`src/rtl/cordic_floatingpoint_output_recovery_if.sv`:
```
// Host-side bundle of the CORDIC output recovery block:
// result strobe from the control logic plus the show-ahead queue read port.
interface cordic_floatingpoint_output_recovery_if #(
  parameter int W = 32
);
  logic         iData_valid;
  logic [3:0]   iRecovery_info;
  logic         iNo_rotation;
  logic [W-1:0] iX;
  logic [W-1:0] iY;
  logic         iRdreq;
  logic [31:0]  oX_fp;
  logic [31:0]  oY_fp;
  logic         oEmpty;
  logic         oFull;
  logic         oOverflow;

  modport master (
    output iData_valid, iRecovery_info, iNo_rotation,
    output iX, iY, iRdreq,
    input  oX_fp, oY_fp, oEmpty, oFull, oOverflow
  );

  modport slave (
    input  iData_valid, iRecovery_info, iNo_rotation,
    input  iX, iY, iRdreq,
    output oX_fp, oY_fp, oEmpty, oFull, oOverflow
  );
endinterface

```
`src/rtl/cordic_floatingpoint_output_recovery.sv`:
```
// Quadrant recovery of CORDIC fixed-point X/Y, conversion to IEEE-754
// single precision, and a show-ahead output queue for the host.
module cordic_floatingpoint_output_recovery #(
  parameter int W     = 32,
  parameter int FRAC  = 30,
  parameter int DEPTH = 4
) (
  input logic iClk,
  input logic iReset,
  cordic_floatingpoint_output_recovery_if.slave bus
);
  localparam int PW = $clog2(W);
  localparam int AW = $clog2(DEPTH);

  function automatic logic [PW-1:0] lod(input logic [W-1:0] m);
    lod = '0;
    for (int i = 0; i < W; i++)
      if (m[i]) lod = PW'(i);
  endfunction

  // leading one moved to the top of an extended word; the 23 bits
  // below it are the truncated mantissa, zeros shifted in from below
  function automatic logic [31:0] pack(
    input logic          s,
    input logic          z,
    input logic [W-1:0]  m,
    input logic [PW-1:0] p
  );
    logic [W+22:0] n;
    logic [7:0]    e;
    int            sh;
    sh = W - 1 - int'(p);
    n = {m, 23'd0} << sh;
    e = 8'(127 - FRAC + int'(p));
    pack = z ? 32'd0 : {s, e, n[W+21 -: 23]};
  endfunction

  logic signed [W:0] a_ext;
  logic signed [W:0] b_ext;
  logic [W-1:0]      a_mag;
  logic [W-1:0]      b_mag;

  always_comb begin
    a_ext = {bus.iX[W-1], bus.iX};
    b_ext = {bus.iY[W-1], bus.iY};
    if (!bus.iNo_rotation) begin
      if (bus.iRecovery_info[0]) begin
        a_ext = {bus.iY[W-1], bus.iY};
        b_ext = {bus.iX[W-1], bus.iX};
      end
      if (bus.iRecovery_info[1]) a_ext = -a_ext;
      if (bus.iRecovery_info[2]) b_ext = -b_ext;
    end
    a_mag = W'(a_ext[W] ? -a_ext : a_ext);
    b_mag = W'(b_ext[W] ? -b_ext : b_ext);
  end

  logic         s1_valid, s1_sa, s1_sb;
  logic [W-1:0] s1_ma, s1_mb;

  always_ff @(posedge iClk or posedge iReset) begin
    if (iReset) begin
      s1_valid <= 1'b0;
      s1_sa    <= 1'b0;
      s1_sb    <= 1'b0;
      s1_ma    <= '0;
      s1_mb    <= '0;
    end else begin
      s1_valid <= bus.iData_valid;
      s1_sa    <= bus.iRecovery_info[3] ? 1'b0 : a_ext[W];
      s1_sb    <= bus.iRecovery_info[3] ? 1'b0 : b_ext[W];
      s1_ma    <= bus.iRecovery_info[3] ? '0 : a_mag;
      s1_mb    <= bus.iRecovery_info[3] ? '0 : b_mag;
    end
  end

  logic          s2_valid, s2_sa, s2_sb, s2_za, s2_zb;
  logic [W-1:0]  s2_ma, s2_mb;
  logic [PW-1:0] s2_pa, s2_pb;

  always_ff @(posedge iClk or posedge iReset) begin
    if (iReset) begin
      s2_valid <= 1'b0;
      s2_sa    <= 1'b0;
      s2_sb    <= 1'b0;
      s2_za    <= 1'b1;
      s2_zb    <= 1'b1;
      s2_ma    <= '0;
      s2_mb    <= '0;
      s2_pa    <= '0;
      s2_pb    <= '0;
    end else begin
      s2_valid <= s1_valid;
      s2_sa    <= s1_sa;
      s2_sb    <= s1_sb;
      s2_za    <= ~|s1_ma;
      s2_zb    <= ~|s1_mb;
      s2_ma    <= s1_ma;
      s2_mb    <= s1_mb;
      s2_pa    <= lod(s1_ma);
      s2_pb    <= lod(s1_mb);
    end
  end

  logic        s3_valid;
  logic [31:0] s3_x, s3_y;

  always_ff @(posedge iClk or posedge iReset) begin
    if (iReset) begin
      s3_valid <= 1'b0;
      s3_x     <= '0;
      s3_y     <= '0;
    end else begin
      s3_valid <= s2_valid;
      s3_x     <= pack(s2_sa, s2_za, s2_ma, s2_pa);
      s3_y     <= pack(s2_sb, s2_zb, s2_mb, s2_pb);
    end
  end

  logic [63:0]   mem [DEPTH];
  logic [AW-1:0] rd_ptr, wr_ptr;
  logic [AW:0]   count;
  logic          overflow;
  logic          full, empty, pop, push_ok;
  logic [63:0]   head;

  assign full    = (count == (AW+1)'(DEPTH));
  assign empty   = (count == '0);
  assign pop     = bus.iRdreq && !empty;
  // a pop in the same cycle frees the slot a full queue would refuse
  assign push_ok = s3_valid && (!full || pop);
  assign head    = mem[rd_ptr];

  always_ff @(posedge iClk) begin
    if (push_ok) mem[wr_ptr] <= {s3_x, s3_y};
  end

  always_ff @(posedge iClk or posedge iReset) begin
    if (iReset) begin
      rd_ptr   <= '0;
      wr_ptr   <= '0;
      count    <= '0;
      overflow <= 1'b0;
    end else begin
      if (pop) rd_ptr <= rd_ptr + 1'b1;
      if (push_ok) wr_ptr <= wr_ptr + 1'b1;
      if (push_ok && !pop) count <= count + 1'b1;
      else if (pop && !push_ok) count <= count - 1'b1;
      if (s3_valid && !push_ok) overflow <= 1'b1;
    end
  end

  assign bus.oX_fp     = empty ? 32'd0 : head[63:32];
  assign bus.oY_fp     = empty ? 32'd0 : head[31:0];
  assign bus.oEmpty    = empty;
  assign bus.oFull     = full;
  assign bus.oOverflow = overflow;
endmodule

```
`src/flat_wrapper.sv`:
```
// flat-port wrapper written by rule: the top's interface ports become plain ports
module cordic_floatingpoint_output_recovery_flat 
#(
  parameter int W     = 32,
  parameter int FRAC  = 30,
  parameter int DEPTH = 4
)
  (iClk, iReset, bus_iData_valid, bus_iRecovery_info, bus_iNo_rotation, bus_iX, bus_iY, bus_iRdreq, bus_oX_fp, bus_oY_fp, bus_oEmpty, bus_oFull, bus_oOverflow);
  cordic_floatingpoint_output_recovery_if #(.W(W)) bus_i ();
  input logic iClk;
  input logic iReset;
  input wire logic [$bits(bus_i.iData_valid)-1:0] bus_iData_valid;
  input wire logic [$bits(bus_i.iRecovery_info)-1:0] bus_iRecovery_info;
  input wire logic [$bits(bus_i.iNo_rotation)-1:0] bus_iNo_rotation;
  input wire logic [$bits(bus_i.iX)-1:0] bus_iX;
  input wire logic [$bits(bus_i.iY)-1:0] bus_iY;
  input wire logic [$bits(bus_i.iRdreq)-1:0] bus_iRdreq;
  output wire logic [$bits(bus_i.oX_fp)-1:0] bus_oX_fp;
  output wire logic [$bits(bus_i.oY_fp)-1:0] bus_oY_fp;
  output wire logic [$bits(bus_i.oEmpty)-1:0] bus_oEmpty;
  output wire logic [$bits(bus_i.oFull)-1:0] bus_oFull;
  output wire logic [$bits(bus_i.oOverflow)-1:0] bus_oOverflow;
  assign bus_i.iData_valid = bus_iData_valid;
  assign bus_i.iRecovery_info = bus_iRecovery_info;
  assign bus_i.iNo_rotation = bus_iNo_rotation;
  assign bus_i.iX = bus_iX;
  assign bus_i.iY = bus_iY;
  assign bus_i.iRdreq = bus_iRdreq;
  assign bus_oX_fp = bus_i.oX_fp;
  assign bus_oY_fp = bus_i.oY_fp;
  assign bus_oEmpty = bus_i.oEmpty;
  assign bus_oFull = bus_i.oFull;
  assign bus_oOverflow = bus_i.oOverflow;
  cordic_floatingpoint_output_recovery #(.W(W), .FRAC(FRAC), .DEPTH(DEPTH)) u_core (.iClk(iClk), .iReset(iReset), .bus(bus_i));
endmodule
```
`config.mk`:
```
export PLATFORM = ihp-sg13g2
export DESIGN_NAME = cordic_floatingpoint_output_recovery_flat
export DESIGN_NICKNAME = d
export VERILOG_FILES = /design/src/rtl/cordic_floatingpoint_output_recovery_if.sv /design/src/rtl/cordic_floatingpoint_output_recovery.sv /design/src/flat_wrapper.sv
export SDC_FILE = /design/constraint.sdc
export NUM_CORES = 1
export LEC_CHECK = 0
export BUFFER_PORTS_ARGS = -buffer_cell sg13g2_buf_1
export CORE_MARGIN = 25
export CORE_UTILIZATION = 63
export CTS_BUF_LIST = sg13g2_buf_8
export CTS_CLUSTER_DIAMETER = 150
export DETAILED_ROUTE_END_ITERATION = 6
export PLACE_DENSITY = 0.95
export SLEW_MARGIN = 20
export SYNTH_ARGS = -nofsm -noshare
export SYNTH_HDL_FRONTEND = slang
export SYNTH_SLANG_ARGS = --single-unit
```
`constraint.sdc`:
```
create_clock -name iClk -period 4.92 [get_ports iClk]
set_clock_uncertainty 0.1 [all_clocks]
set_input_delay 0 -clock iClk [delete_from_list [all_inputs] [get_ports iClk]]
set_output_delay 0 -clock iClk [all_outputs]
set_load 0.01 [all_outputs]
```
`ihp-sg13g2_excerpts/config.mk`:
```
# Some lines of ihp-sg13g2/config.mk
# A value set with ?= is a default, which the design's own settings replace.
export DONT_USE_CELLS += \
sg13g2_lgcp_1 \
sg13g2_sighold \
sg13g2_slgcp_1 \
sg13g2_dfrbp_2
export IO_PLACER_V ?= Metal2
export IO_PLACER_H ?= Metal3
export MIN_ROUTING_LAYER    ?= Metal2
export MAX_ROUTING_LAYER    ?= Metal5
```
`ihp-sg13g2_excerpts/tech.lef`:
```
# Some lines of ihp-sg13g2/lef/sg13g2_tech.lef
LAYER Metal2
  TYPE ROUTING ;
  DIRECTION VERTICAL ;
  PITCH 0.48 ;
  WIDTH 0.20 ;
END Metal2
LAYER Metal3
  TYPE ROUTING ;
  DIRECTION HORIZONTAL ;
  PITCH 0.42 ;
  WIDTH 0.20 ;
END Metal3
LAYER Metal4
  TYPE ROUTING ;
  DIRECTION VERTICAL ;
  PITCH 0.48 ;
  WIDTH 0.20 ;
END Metal4
LAYER Metal5
  TYPE ROUTING ;
  DIRECTION HORIZONTAL ;
  PITCH 0.42 ;
  WIDTH 0.20 ;
END Metal5
# Some lines of ihp-sg13g2/lef/sg13g2_stdcell.lef
SITE CoreSite
  CLASS CORE ;
  SIZE 0.48 BY 3.78 ;
END CoreSite
```
`ihp-sg13g2_excerpts/setRC.tcl`:
```
# Some lines of ihp-sg13g2/setRC.tcl
# Resistance in kohm and capacitance in pF, per um of wire. Final timing uses extracted values instead.
set_layer_rc -layer Metal2 -resistance 2.53519E-03 -capacitance 1.69121E-04
set_layer_rc -layer Metal3 -resistance 1.54329E-03 -capacitance 1.82832E-04
set_layer_rc -layer Metal4 -resistance 6.31424E-04 -capacitance 1.66454E-04
set_layer_rc -layer Metal5 -resistance 6.84051E-04 -capacitance 8.57431E-05
set_wire_rc -signal -resistance 2.07259E-03 -capacitance 1.73072E-04
set_wire_rc -clock -resistance 2.48603E-03 -capacitance 1.44812E-04
```
`ihp-sg13g2_excerpts/cells.lib`:
```
/* An excerpt, not the whole library; the values are those that the flow read. It holds, for a
   selection of cell families, the type with the most instances after synthesis. It also covers part
   of the worst setup path after synthesis. Some of that path's arcs have their delay table, with
   only the index points near the path's slews and loads. Of an arc's conditions, only those that
   set its delay on the path are kept. Everything else is left out. */
/* ihp-sg13g2/lib/sg13g2_stdcell_typ_1p20V_25C.lib */
library (sg13g2_stdcell_typ_1p20V_25C) {
  delay_model : table_lookup;
  capacitive_load_unit (1,pf);
  leakage_power_unit : "1pW";
  time_unit : "1ns";
  voltage_unit : "1V";
  nom_temperature : 25;
  nom_voltage : 1.2;
  operating_conditions (sg13g2_stdcell_typ_1p20V_25C) {
    process : 1;
    temperature : 25;
    voltage : 1.2;
  }
  lu_table_template (TIMING_DELAY_7x7ds1) {
    variable_1 : input_net_transition;
    variable_2 : total_output_net_capacitance;
  }
  cell (sg13g2_a221oi_1) {
    area : 14.5152;
    pin (Y) {
      direction : "output";
      function : "!((A1*A2)+(B1*B2)+C1)";
      max_capacitance : 0.3;
      timing () {
        related_pin : "C1";
        timing_sense : negative_unate;
        timing_type : combinational;
        when : "(!A1 * !A2 * B1 * !B2)";
        cell_rise (TIMING_DELAY_7x7ds1) {
          index_1 ("0.0186, 0.0966");
          index_2 ("0.001, 0.0234");
          values ( \
            "0.0608354, 0.227885", \
            "0.0892334, 0.26018" \
          );
        }
      }
    }
    pin (A1) {
      direction : "input";
      capacitance : 0.00296655;
    }
    pin (A2) {
      direction : "input";
      capacitance : 0.00300247;
    }
    pin (B1) {
      direction : "input";
      capacitance : 0.00292453;
    }
    pin (B2) {
      direction : "input";
      capacitance : 0.00302059;
    }
    pin (C1) {
      direction : "input";
      capacitance : 0.0028559;
    }
  }
  cell (sg13g2_buf_8) {
    area : 23.5872;
    pin (X) {
      direction : "output";
      function : "A";
      max_capacitance : 2.4;
      timing () {
        related_pin : "A";
        timing_sense : positive_unate;
        timing_type : combinational;
        cell_fall (TIMING_DELAY_7x7ds1) {
          index_1 ("0.0186, 0.0966, 0.174");
          index_2 ("0.001, 0.1872");
          values ( \
            "0.0630408, 0.128584", \
            "0.100198, 0.166951", \
            "0.124937, 0.193854" \
          );
        }
      }
    }
    pin (A) {
      direction : "input";
      capacitance : 0.00856578;
    }
  }
  cell (sg13g2_dfrbpq_1) {
    area : 48.9888;
    cell_leakage_power : 510.516;
    pin (Q) {
      direction : "output";
      function : "IQ";
      max_capacitance : 0.3;
    }
    pin (CLK) {
      direction : "input";
      capacitance : 0.00276968;
    }
    pin (D) {
      direction : "input";
      capacitance : 0.00141962;
    }
    pin (RESET_B) {
      direction : "input";
      capacitance : 0.00508666;
    }
    ff (IQ,IQN) {
      clear : "RESET_B'";
      clocked_on : "CLK";
      next_state : "D";
    }
  }
  cell (sg13g2_mux2_1) {
    area : 18.144;
    cell_leakage_power : 246.339;
    pin (X) {
      direction : "output";
      function : "(!S*A0)+(S*A1)";
      max_capacitance : 0.3;
    }
    pin (A0) {
      direction : "input";
      capacitance : 0.00278055;
    }
    pin (A1) {
      direction : "input";
      capacitance : 0.00288461;
    }
    pin (S) {
      direction : "input";
      capacitance : 0.00505031;
    }
  }
  cell (sg13g2_nand3_1) {
    area : 9.072;
    pin (Y) {
      direction : "output";
      function : "!(A*B*C)";
      max_capacitance : 0.3;
      timing () {
        related_pin : "B";
        timing_sense : negative_unate;
        timing_type : combinational;
        cell_fall (TIMING_DELAY_7x7ds1) {
          index_1 ("0.174, 0.3294");
          index_2 ("0.001, 0.0234, 0.039");
          values ( \
            "0.0964369, 0.254611, 0.349713", \
            "0.119542, 0.308527, 0.411013" \
          );
        }
      }
    }
    pin (A) {
      direction : "input";
      capacitance : 0.00287977;
    }
    pin (B) {
      direction : "input";
      capacitance : 0.00300949;
    }
    pin (C) {
      direction : "input";
      capacitance : 0.00297917;
    }
  }
  cell (sg13g2_nor2_1) {
    area : 7.2576;
    cell_leakage_power : 82.9235;
    pin (Y) {
      direction : "output";
      function : "!(A+B)";
      max_capacitance : 0.3;
    }
    pin (A) {
      direction : "input";
      capacitance : 0.00304068;
    }
    pin (B) {
      direction : "input";
      capacitance : 0.00291906;
    }
  }
  cell (sg13g2_or2_1) {
    area : 9.072;
    pin (X) {
      direction : "output";
      function : "(A+B)";
      max_capacitance : 0.3;
      timing () {
        related_pin : "A";
        timing_sense : positive_unate;
        timing_type : combinational;
        cell_fall (TIMING_DELAY_7x7ds1) {
          index_1 ("0.0186, 0.0966, 0.174");
          index_2 ("0.001, 0.0234");
          values ( \
            "0.0927283, 0.157376", \
            "0.122088, 0.187558", \
            "0.142595, 0.209748" \
          );
        }
      }
    }
    pin (A) {
      direction : "input";
      capacitance : 0.00246875;
    }
    pin (B) {
      direction : "input";
      capacitance : 0.00229712;
    }
  }
}
```
# --- Word level (Yosys, flattened, before mapping) ---
# Memory sizes are Yosys's and may differ from the RTL's.
# Index checks and enable logic that the tools add are counted.
# W data, S select, Z words.
word_totals:
  reg_bits: 219
  ramBits: 256
  in_bits: 73
  output_inout_bits: 67
  word_cells: 137
  memories: 1
classes:
  n_addsub: 12
  eq_ne: 1
  shift: 2
  mux: 84
  n_reduce_logical: 16
mem_list:
  columns: ["name", "depth", "width", "rd", "rd_ports_with_merged_regs", "write_ports", "line_no", "text"]
  rows:
  - ["u_core.mem", 4, 64, 1, 0, 1, "cordic_floatingpoint_output_recovery.sv:120", "logic [63:0] mem [DEPTH];"]
op_table:
  columns: ["op", "count"]
  rows:
  - ["$mux W33", 8]
  - ["$mux W32", 8]
  - ["$mux W5", 32]
  - ["$shl A55 B32 Y54", 2]
  - ["$neg A33 Y33", 2]
  - ["$mux W4", 16]
  - ["$neg A32 Y32", 2]
  - ["$reduce_or A32 Y1", 2]
  - ["$mux W3", 10]
  - ["$add A7 B5 Y8 const A", 2]
  - ["$sub A5 B5 Y6 const A", 2]
  - ["$mux W2", 4]
  - ["$logic_not A1 Y1", 6]
  - ["$mux W1", 6]
  - ["$logic_and A1 B1 Y1", 5]
  - ["$add A2 B1 Y2 const B", 2]
  - ["$add A3 B1 Y3 const B", 1]
  - ["$eq A3 B3 Y1 const B", 1]
  - ["$logic_not A3 Y1", 1]
  - ["$sub A3 B1 Y3 const B", 1]
  - ["$reduce_bool A2 Y1", 1]
  - ["$logic_or A1 B1 Y1", 1]

# --- Logic depth before layout (Yosys ltp) ---
logic_depth:
  word_depth: 31
  mapped_depth: 21
  ltp_nobuf: 11

# --- Least setup slack after synthesis ---
# Ideal clock, no wire load.
synth_timing:
  path_kind: "input to register"
  from: "in bus_iRecovery_info[0]"
  to: "reg u_core.s1_ma[24]"
  setup_ns: 0.122
  arrival_time_ns: 2.235
  required_ns: 4.698
  path_slack_ns: 2.463
  stages: 18
  path_buffers: 7
  cell_sequence: "buf_8 mux2_1 buf_2 or2_1 buf_4 or4_1 buf_8 o21ai_1 mux2_1 a221oi_1 nand3_1 buf_4 or3_1 buf_4 or4_1 buf_4 o21ai_1 mux2_1"
synth_between:
  elab_chain_cells: 8
synth_rtl:
  columns: ["item", "line_no", "text"]
  rows:
  - ["from (decl)", "flat_wrapper.sv:13", "input wire logic [$bits(bus_i.iRecovery_info)-1:0] bus_iRecovery_info;"]
  - ["$mux W33 (*)", "cordic_floatingpoint_output_recovery.sv:47", "if (bus.iRecovery_info[0]) begin"]
  - ["$mux W33 (*)", "cordic_floatingpoint_output_recovery.sv:46", "if (!bus.iNo_rotation) begin"]
  - ["$neg A33 Y33", "cordic_floatingpoint_output_recovery.sv:51", "if (bus.iRecovery_info[1]) a_ext = -a_ext;"]
  - ["$mux W33 (*)", "cordic_floatingpoint_output_recovery.sv:51", null]
  - ["$mux W33 (*)", "cordic_floatingpoint_output_recovery.sv:46", null]
  - ["$neg A32 Y32", "cordic_floatingpoint_output_recovery.sv:54", "a_mag = W'(a_ext[W] ? -a_ext : a_ext);"]
  - ["$mux W32 (*)", "cordic_floatingpoint_output_recovery.sv:54", null]
  - ["$mux W32 (*)", "cordic_floatingpoint_output_recovery.sv:72", "s1_ma <= bus.iRecovery_info[3] ? '0 : a_mag;"]
  - ["to (signal assigned)", "cordic_floatingpoint_output_recovery.sv:72", null]
  - ["to (decl)", "cordic_floatingpoint_output_recovery.sv:59", "logic [W-1:0] s1_ma, s1_mb;"]
# Every way passes the cells marked *; elsewhere a longest branch is shown, timed or not. The select of a mux whose other input is x is not followed.
# A chain may end at the register's enable or synchronous reset.

# --- Worst setup path after layout ---
layout_timing:
  from: "in bus_iRecovery_info[0]"
  to: "reg u_core.s1_mb[31]"
layout_between:
  elab_chain_cells: 8
layout_rtl:
  columns: ["item", "line_no", "text"]
  rows:
  - ["$mux W33 (*)", "cordic_floatingpoint_output_recovery.sv:47", null]
  - ["$mux W33 (*)", "cordic_floatingpoint_output_recovery.sv:46", null]
  - ["$neg A33 Y33", "cordic_floatingpoint_output_recovery.sv:52", "if (bus.iRecovery_info[2]) b_ext = -b_ext;"]
  - ["$mux W33 (*)", "cordic_floatingpoint_output_recovery.sv:52", null]
  - ["$mux W33 (*)", "cordic_floatingpoint_output_recovery.sv:46", null]
  - ["$neg A32 Y32", "cordic_floatingpoint_output_recovery.sv:55", "b_mag = W'(b_ext[W] ? -b_ext : b_ext);"]
  - ["$mux W32 (*)", "cordic_floatingpoint_output_recovery.sv:55", null]
  - ["$mux W32 (*)", "cordic_floatingpoint_output_recovery.sv:73", "s1_mb <= bus.iRecovery_info[3] ? '0 : b_mag;"]
  - ["to (signal assigned)", "cordic_floatingpoint_output_recovery.sv:73", null]
  - ["to (decl)", "cordic_floatingpoint_output_recovery.sv:59", null]
# Marks and branches as above.

# --- Use of the excerpt's cells after synthesis ---
synth_cell_usage:
  columns: ["cell", "count", "total_area_um2"]
  rows:
  - ["dfrbpq_1", 463, 22681.8]
  - ["mux2_1", 427, 7747.5]
  - ["nor2_1", 244, 1770.9]
  - ["nand3_1", 48, 435.5]
  - ["or2_1", 33, 299.4]
  - ["a221oi_1", 30, 435.5]
  - ["buf_8", 9, 212.3]
  - ["other types (30)", 1443, 15925.7]
  - ["all cells", 2697, 49508.4]

# --- Worst setup path after synthesis, arc by arc ---
# Ideal clock, no wire load.
synth_launch:
  path_kind: "input to register"
  input_arrival_ns: 0.0000
synth_path_arcs:
  columns: ["cell", "arc", "edges", "in_slew_ns", "fanout", "output_load_pF", "cell_delay_ns", "t_out_ns"]
  rows:
  - ["buf_8", "A -> X", "rise -> rise", 0.0000, 4, 0.0326, 0.0592, 0.0592]
  - ["mux2_1", "S -> X", "rise -> fall", 0.0288, 1, 0.0026, 0.1476, 0.2068]
  - ["buf_2", "A -> X", "fall -> fall", 0.0342, 5, 0.0142, 0.0860, 0.2929]
  - ["or2_1", "A -> X", "fall -> fall", 0.0352, 1, 0.0036, 0.1064, 0.3992]
  - ["buf_4", "A -> X", "fall -> fall", 0.0298, 6, 0.0225, 0.0828, 0.4820]
  - ["or4_1", "C -> X", "fall -> fall", 0.0324, 1, 0.0084, 0.1995, 0.6815]
  - ["buf_8", "A -> X", "fall -> fall", 0.0594, 10, 0.0329, 0.0938, 0.7754]
  - ["o21ai_1", "A1 -> Y", "fall -> rise", 0.0291, 2, 0.0102, 0.1353, 0.9107]
  - ["mux2_1", "S -> X", "rise -> fall", 0.1392, 1, 0.0028, 0.1890, 1.0996]
  - ["a221oi_1", "C1 -> Y", "fall -> rise", 0.0349, 3, 0.0119, 0.1486, 1.2482]
  - ["nand3_1", "B -> Y", "rise -> fall", 0.2165, 1, 0.0036, 0.1217, 1.3699]
  - ["buf_4", "A -> X", "fall -> fall", 0.0808, 7, 0.0201, 0.1057, 1.4756]
  - ["or3_1", "A -> X", "fall -> fall", 0.0322, 1, 0.0036, 0.1462, 1.6218]
  - ["buf_4", "A -> X", "fall -> fall", 0.0378, 4, 0.0141, 0.0808, 1.7025]
  - ["or4_1", "B -> X", "fall -> fall", 0.0266, 1, 0.0036, 0.1939, 1.8964]
  - ["buf_4", "A -> X", "fall -> fall", 0.0439, 3, 0.0086, 0.0799, 1.9763]
  - ["o21ai_1", "A2 -> Y", "fall -> rise", 0.0228, 1, 0.0051, 0.0890, 2.0653]
  - ["mux2_1", "S -> X", "rise -> fall", 0.0894, 1, 0.0014, 0.1702, 2.2355]
synth_path_end:
  arrival_time_ns: 2.2355
  required_ns: 4.6982
  path_slack_ns: 2.4627

==> run_results.csv <==
group,metric,value,unit
critical_path,crit_type,"in2reg",
final_layout,fill_cells,3086,
clock_tree,cts_inserted_buffers,75,
logic_synthesis,synth_cells,2697,
clock_tree,clk_path_buf_depth,3,
clock_tree,ctsRootBufferMaster,"buf_8",
clock_tree,post-cts-setup-buffers,0,
logic_synthesis,synth-seq-cells,463,
logic_synthesis,ys.flop_type,"dfrbpq_1",
sta,min_period_over_period,76.4,%
final_layout,drive_gt1_share,3.39,%
placement,place.gp.congestion,0.574,
floorplanning,start_util,64.1,%
clock_tree,clkTransAtPathRegs,0.03,ns
critical_path,critPathArrivalTime,3.89,ns
drt,routed_wl,109000,um
drt,dr.pass1.iters,6,
final_layout,final_nets,3199,
global_route,globalRouteOverflowTotal,0,
drt,drc,0,
logic_synthesis,syn_avg_cell_area,18.4,um2
drt,wl_metal4,10500,um
global_route,grt_pass1_vias,22023,
clock_tree,htree_levels,4,
clock_tree,clkSinkCount,463,
floorplanning,core,77200,um2
logic_synthesis,synth.yosys.seq_area_share,45.8,%
critical_path,crit_chain,"buf_1 -> buf_1 -> buf_1 -> buf_1 -> buf_1 -> buf_1 -> a21o_1 -> nand4_1 -> nor4_2 -> a221oi_1 -> or4_1 -> nor4_2 -> nand3_1 -> or4_1 -> dlygate4sd3_1 -> nor4_1 -> dlygate4sd3_1",
pwr,seq_power_share,54.3,%
floorplanning,die_x,330,um
sta,worst_pin_slew,0.777,ns
drt,metal2Wirelength,56500,um
min_path,hold_class,"in2reg",
floorplanning,dieArea,109000,um2
logic_synthesis,synth_warnings,1,
floorplanning,taps,0,
critical_path,start_kind,"input pin",
pwr,power,13.8,mW
outcome,outcome,"finished with violations",
placement,hpwl,80100,um
pwr,pwr-share-comb,30.1,%
floorplanning,core.rowCount,73,
drt,wire_per_inst,34.9,um
clock_tree,cts_tree,"done",
pwr,p_sw,3.53,mW
clock_tree,ctsHoldBuffers,17,
job,cap_violations,0,
drt,viasPerCell,7.39,
sta,finalSetupViolations,0,
critical_path,crit_required,5.04,ns
sta,slew_headroom,69.0,%
drt,wl_metal3,42000,um
sta,period_needed,3.76,ns
sta,slew_viol_final,0,
drt,drt-initial-drc-count,2473,
sta,rsz0062_at_grt,"no",
global_route,grt_pass1_wl,166000,um
floorplanning,pin_count,140,
pwr,internal-power,10.3,mW
logic_synthesis,synth_top_cell_area_share,45.8,%
critical_path,crit_slowest_cell,"dlygate4sd3_1",
final_layout,num_antenna_cells,0,
critical_path,path_common_cell,"buf_1",
clock_tree,cts_resized,0,
sta,hold_violations,0,
drt,routed.top_layer,"Metal5",
floorplanning,die_h,330,um
critical_path,cpPeakStageDelay,0.40,ns
placement,port_buffers,139,
sta,drv_fanout,1,
pwr,power.leakage,1870,nW
critical_path,crit_path_end_kind,"flip-flop",
drt,vias,23142,
final_layout,multi_input_area,23700,um2
pwr,sw_frac_of_total,25.6,%
pwr,power_density,257,nW/um2
drt,route.antenna.remaining_nets,0,
clock_tree,clock_latency,0.34,ns
sta,fmax,266,MHz
sta,fin_setup_tns,0,ns
logic_synthesis,synthesis.area,49500,um2
logic_synthesis,yosysUniqueCellTypes,37,
final_layout,utilization,69.4,%
pwr,peakVddDrop,2.84,mV
pwr,power.share.clock,15.6,%
global_route,antenna_found_initial,0,
critical_path,path_max_fanout,8,
logic_synthesis,ys_top_cells_by_area,"dfrbpq_1 46%, mux2_1 16%, mux4_1 5.8%",
logic_synthesis,synth_top_area_cell,"dfrbpq_1",
final_layout,syn_to_final_growth,8.23,%
final_layout,regArea,22700,um2
global_route,grt_usage,12.8,%
outcome,violations,"max-fanout violations",
global_route,grt_max_degree,17,
==> layer usage <==
metal | vias to the layer above | global-route usage [%]
Metal2 | 10947 | 34.9
Metal1 | 10472 | -
Metal4 | 42 | 1.28
Metal5 | - | 0
Metal3 | 1681 | 17.1
==> through the flow <==
stage                     hold slack [ns]  area [um2]  setup slack, ns  instances
after floorplan                   -0.0678       51300            0.971       2944
after global placement           -0.00894       51400             1.77       3032
after detailed placement          -0.0145       51400             1.55       3032
after CTS                         0.00456       53600             1.31       3131
after global routing               0.0326       53600            0.985       3131
final                              0.0506       53600             1.16       3131
==> cell usage in the layout, fill, tap and decap left out, drive strengths merged <==
cell and instances:
nand2 143, tiehi 248, a21o 30, or2 33
xor2 39, nand3 48, or4 16, a221oi 30
and3 13, or3 18, o21ai 164, mux4 76
a22oi 30, dlygate4sd3 17, nand3b 9, nand2b 53
xnor2 48, buf 470, nor4 43, and2 38
and4 10, inv 66, a21oi 123, dfrbpq 463
nor2b 113, nor2 244, nor3 89, nand4 30
mux2 427
==> registers in the layout, summed over array words and instances (netlist names), 2 cells and up <==
signal	count
u_core.s1_ma	32
u_core.s2_ma	31
u_core.rd_ptr	2
u_core.s2_pb	5
u_core.s3_y	31
u_core.s2_mb	31
u_core.wr_ptr	2
u_core.count	3
u_core.s1_mb	32
u_core.mem	248
u_core.s3_x	31
u_core.s2_pa	5
==> final cells by class <==
cell class                 count  share of cell area (%)
multi-input combinational   1867                    44.3
sequential                   463                    42.3
timing repair buffer         406                    5.79
clock buffer                  81                    3.57
tie                          248                    3.36
inverter                      65                   0.664
clock inverter                 1                  0.0102
==> critical path, delay by kind of cell <==
kind,cells,cell delay (ns)
AND/OR/NAND/NOR,7,1.65
buffers and inverters,8,1.90
AO/OA/AOI/OAI,2,0.31
==> synth_stat cells, types with 10 or more instances <==
master and n:
mux2_1 427, or3_1 18, buf_1 208, nor4_2 11, a21o_1 29, xnor2_1 48, nor4_1 32, buf_2 55
and2_1 38, nand2b_1 53, nor3_1 81, dfrbpq_1 463, a221oi_1 30, nand4_1 30, inv_1 64, and4_1 10
or2_1 33, nand3_1 48, o21ai_1 164, and3_1 13, mux4_1 76, nor2b_1 113, nand2_1 143, nor2_1 244
xor2_1 39, buf_4 26, a22oi_1 30, or4_1 16, a21oi_1 120
==> power by group through the flow <==
stage	logic [mW]	clock network [mW]	registers, mW
floorplan	3.13	0	7.20
global placement	3.78	0	7.35
detailed placement	3.97	0	7.48
CTS	4.09	2.14	7.46
global route	4.43	2.28	7.57
finish	4.15	2.16	7.49
==> final timing paths <==
path | depth (start not counted) | slack, ns | end | start
worst min-delay path | 5 | 0.05 | u_core.s1_mb[19] | bus_iY[19]
worst min register to register | 0 | 0.10 | u_core.s2_sb | u_core.s1_sb
min in group asynchronous | 3 | 0.25 | u_core.s3_x[10] | iReset
worst max register to register | 9 | 2.00 | u_core.mem[1][9] | u_core.count[0]
max in group asynchronous | 8 | 3.19 | u_core.s2_mb[17] | iReset
worst max-delay path | 17 | 1.16 | u_core.s1_mb[31] | bus_iRecovery_info[0]
==> kinds of logic (layout without fill, tap and decap cells) <==
family                    after synthesis  in the layout  synth area share (%)
xor gates and xnor gates               87             87                  2.55
DFF                                   463            463                  45.8
muxes                                 503            503                  21.5
and+or+nand+nor                       900            900                  16.3
AOI/OAI and AO/OA                     377            377                  7.60
other                                   1            248                0.0147
buffers and inverters                 366            553                  6.24
Power figures use the tool's default switching activity.
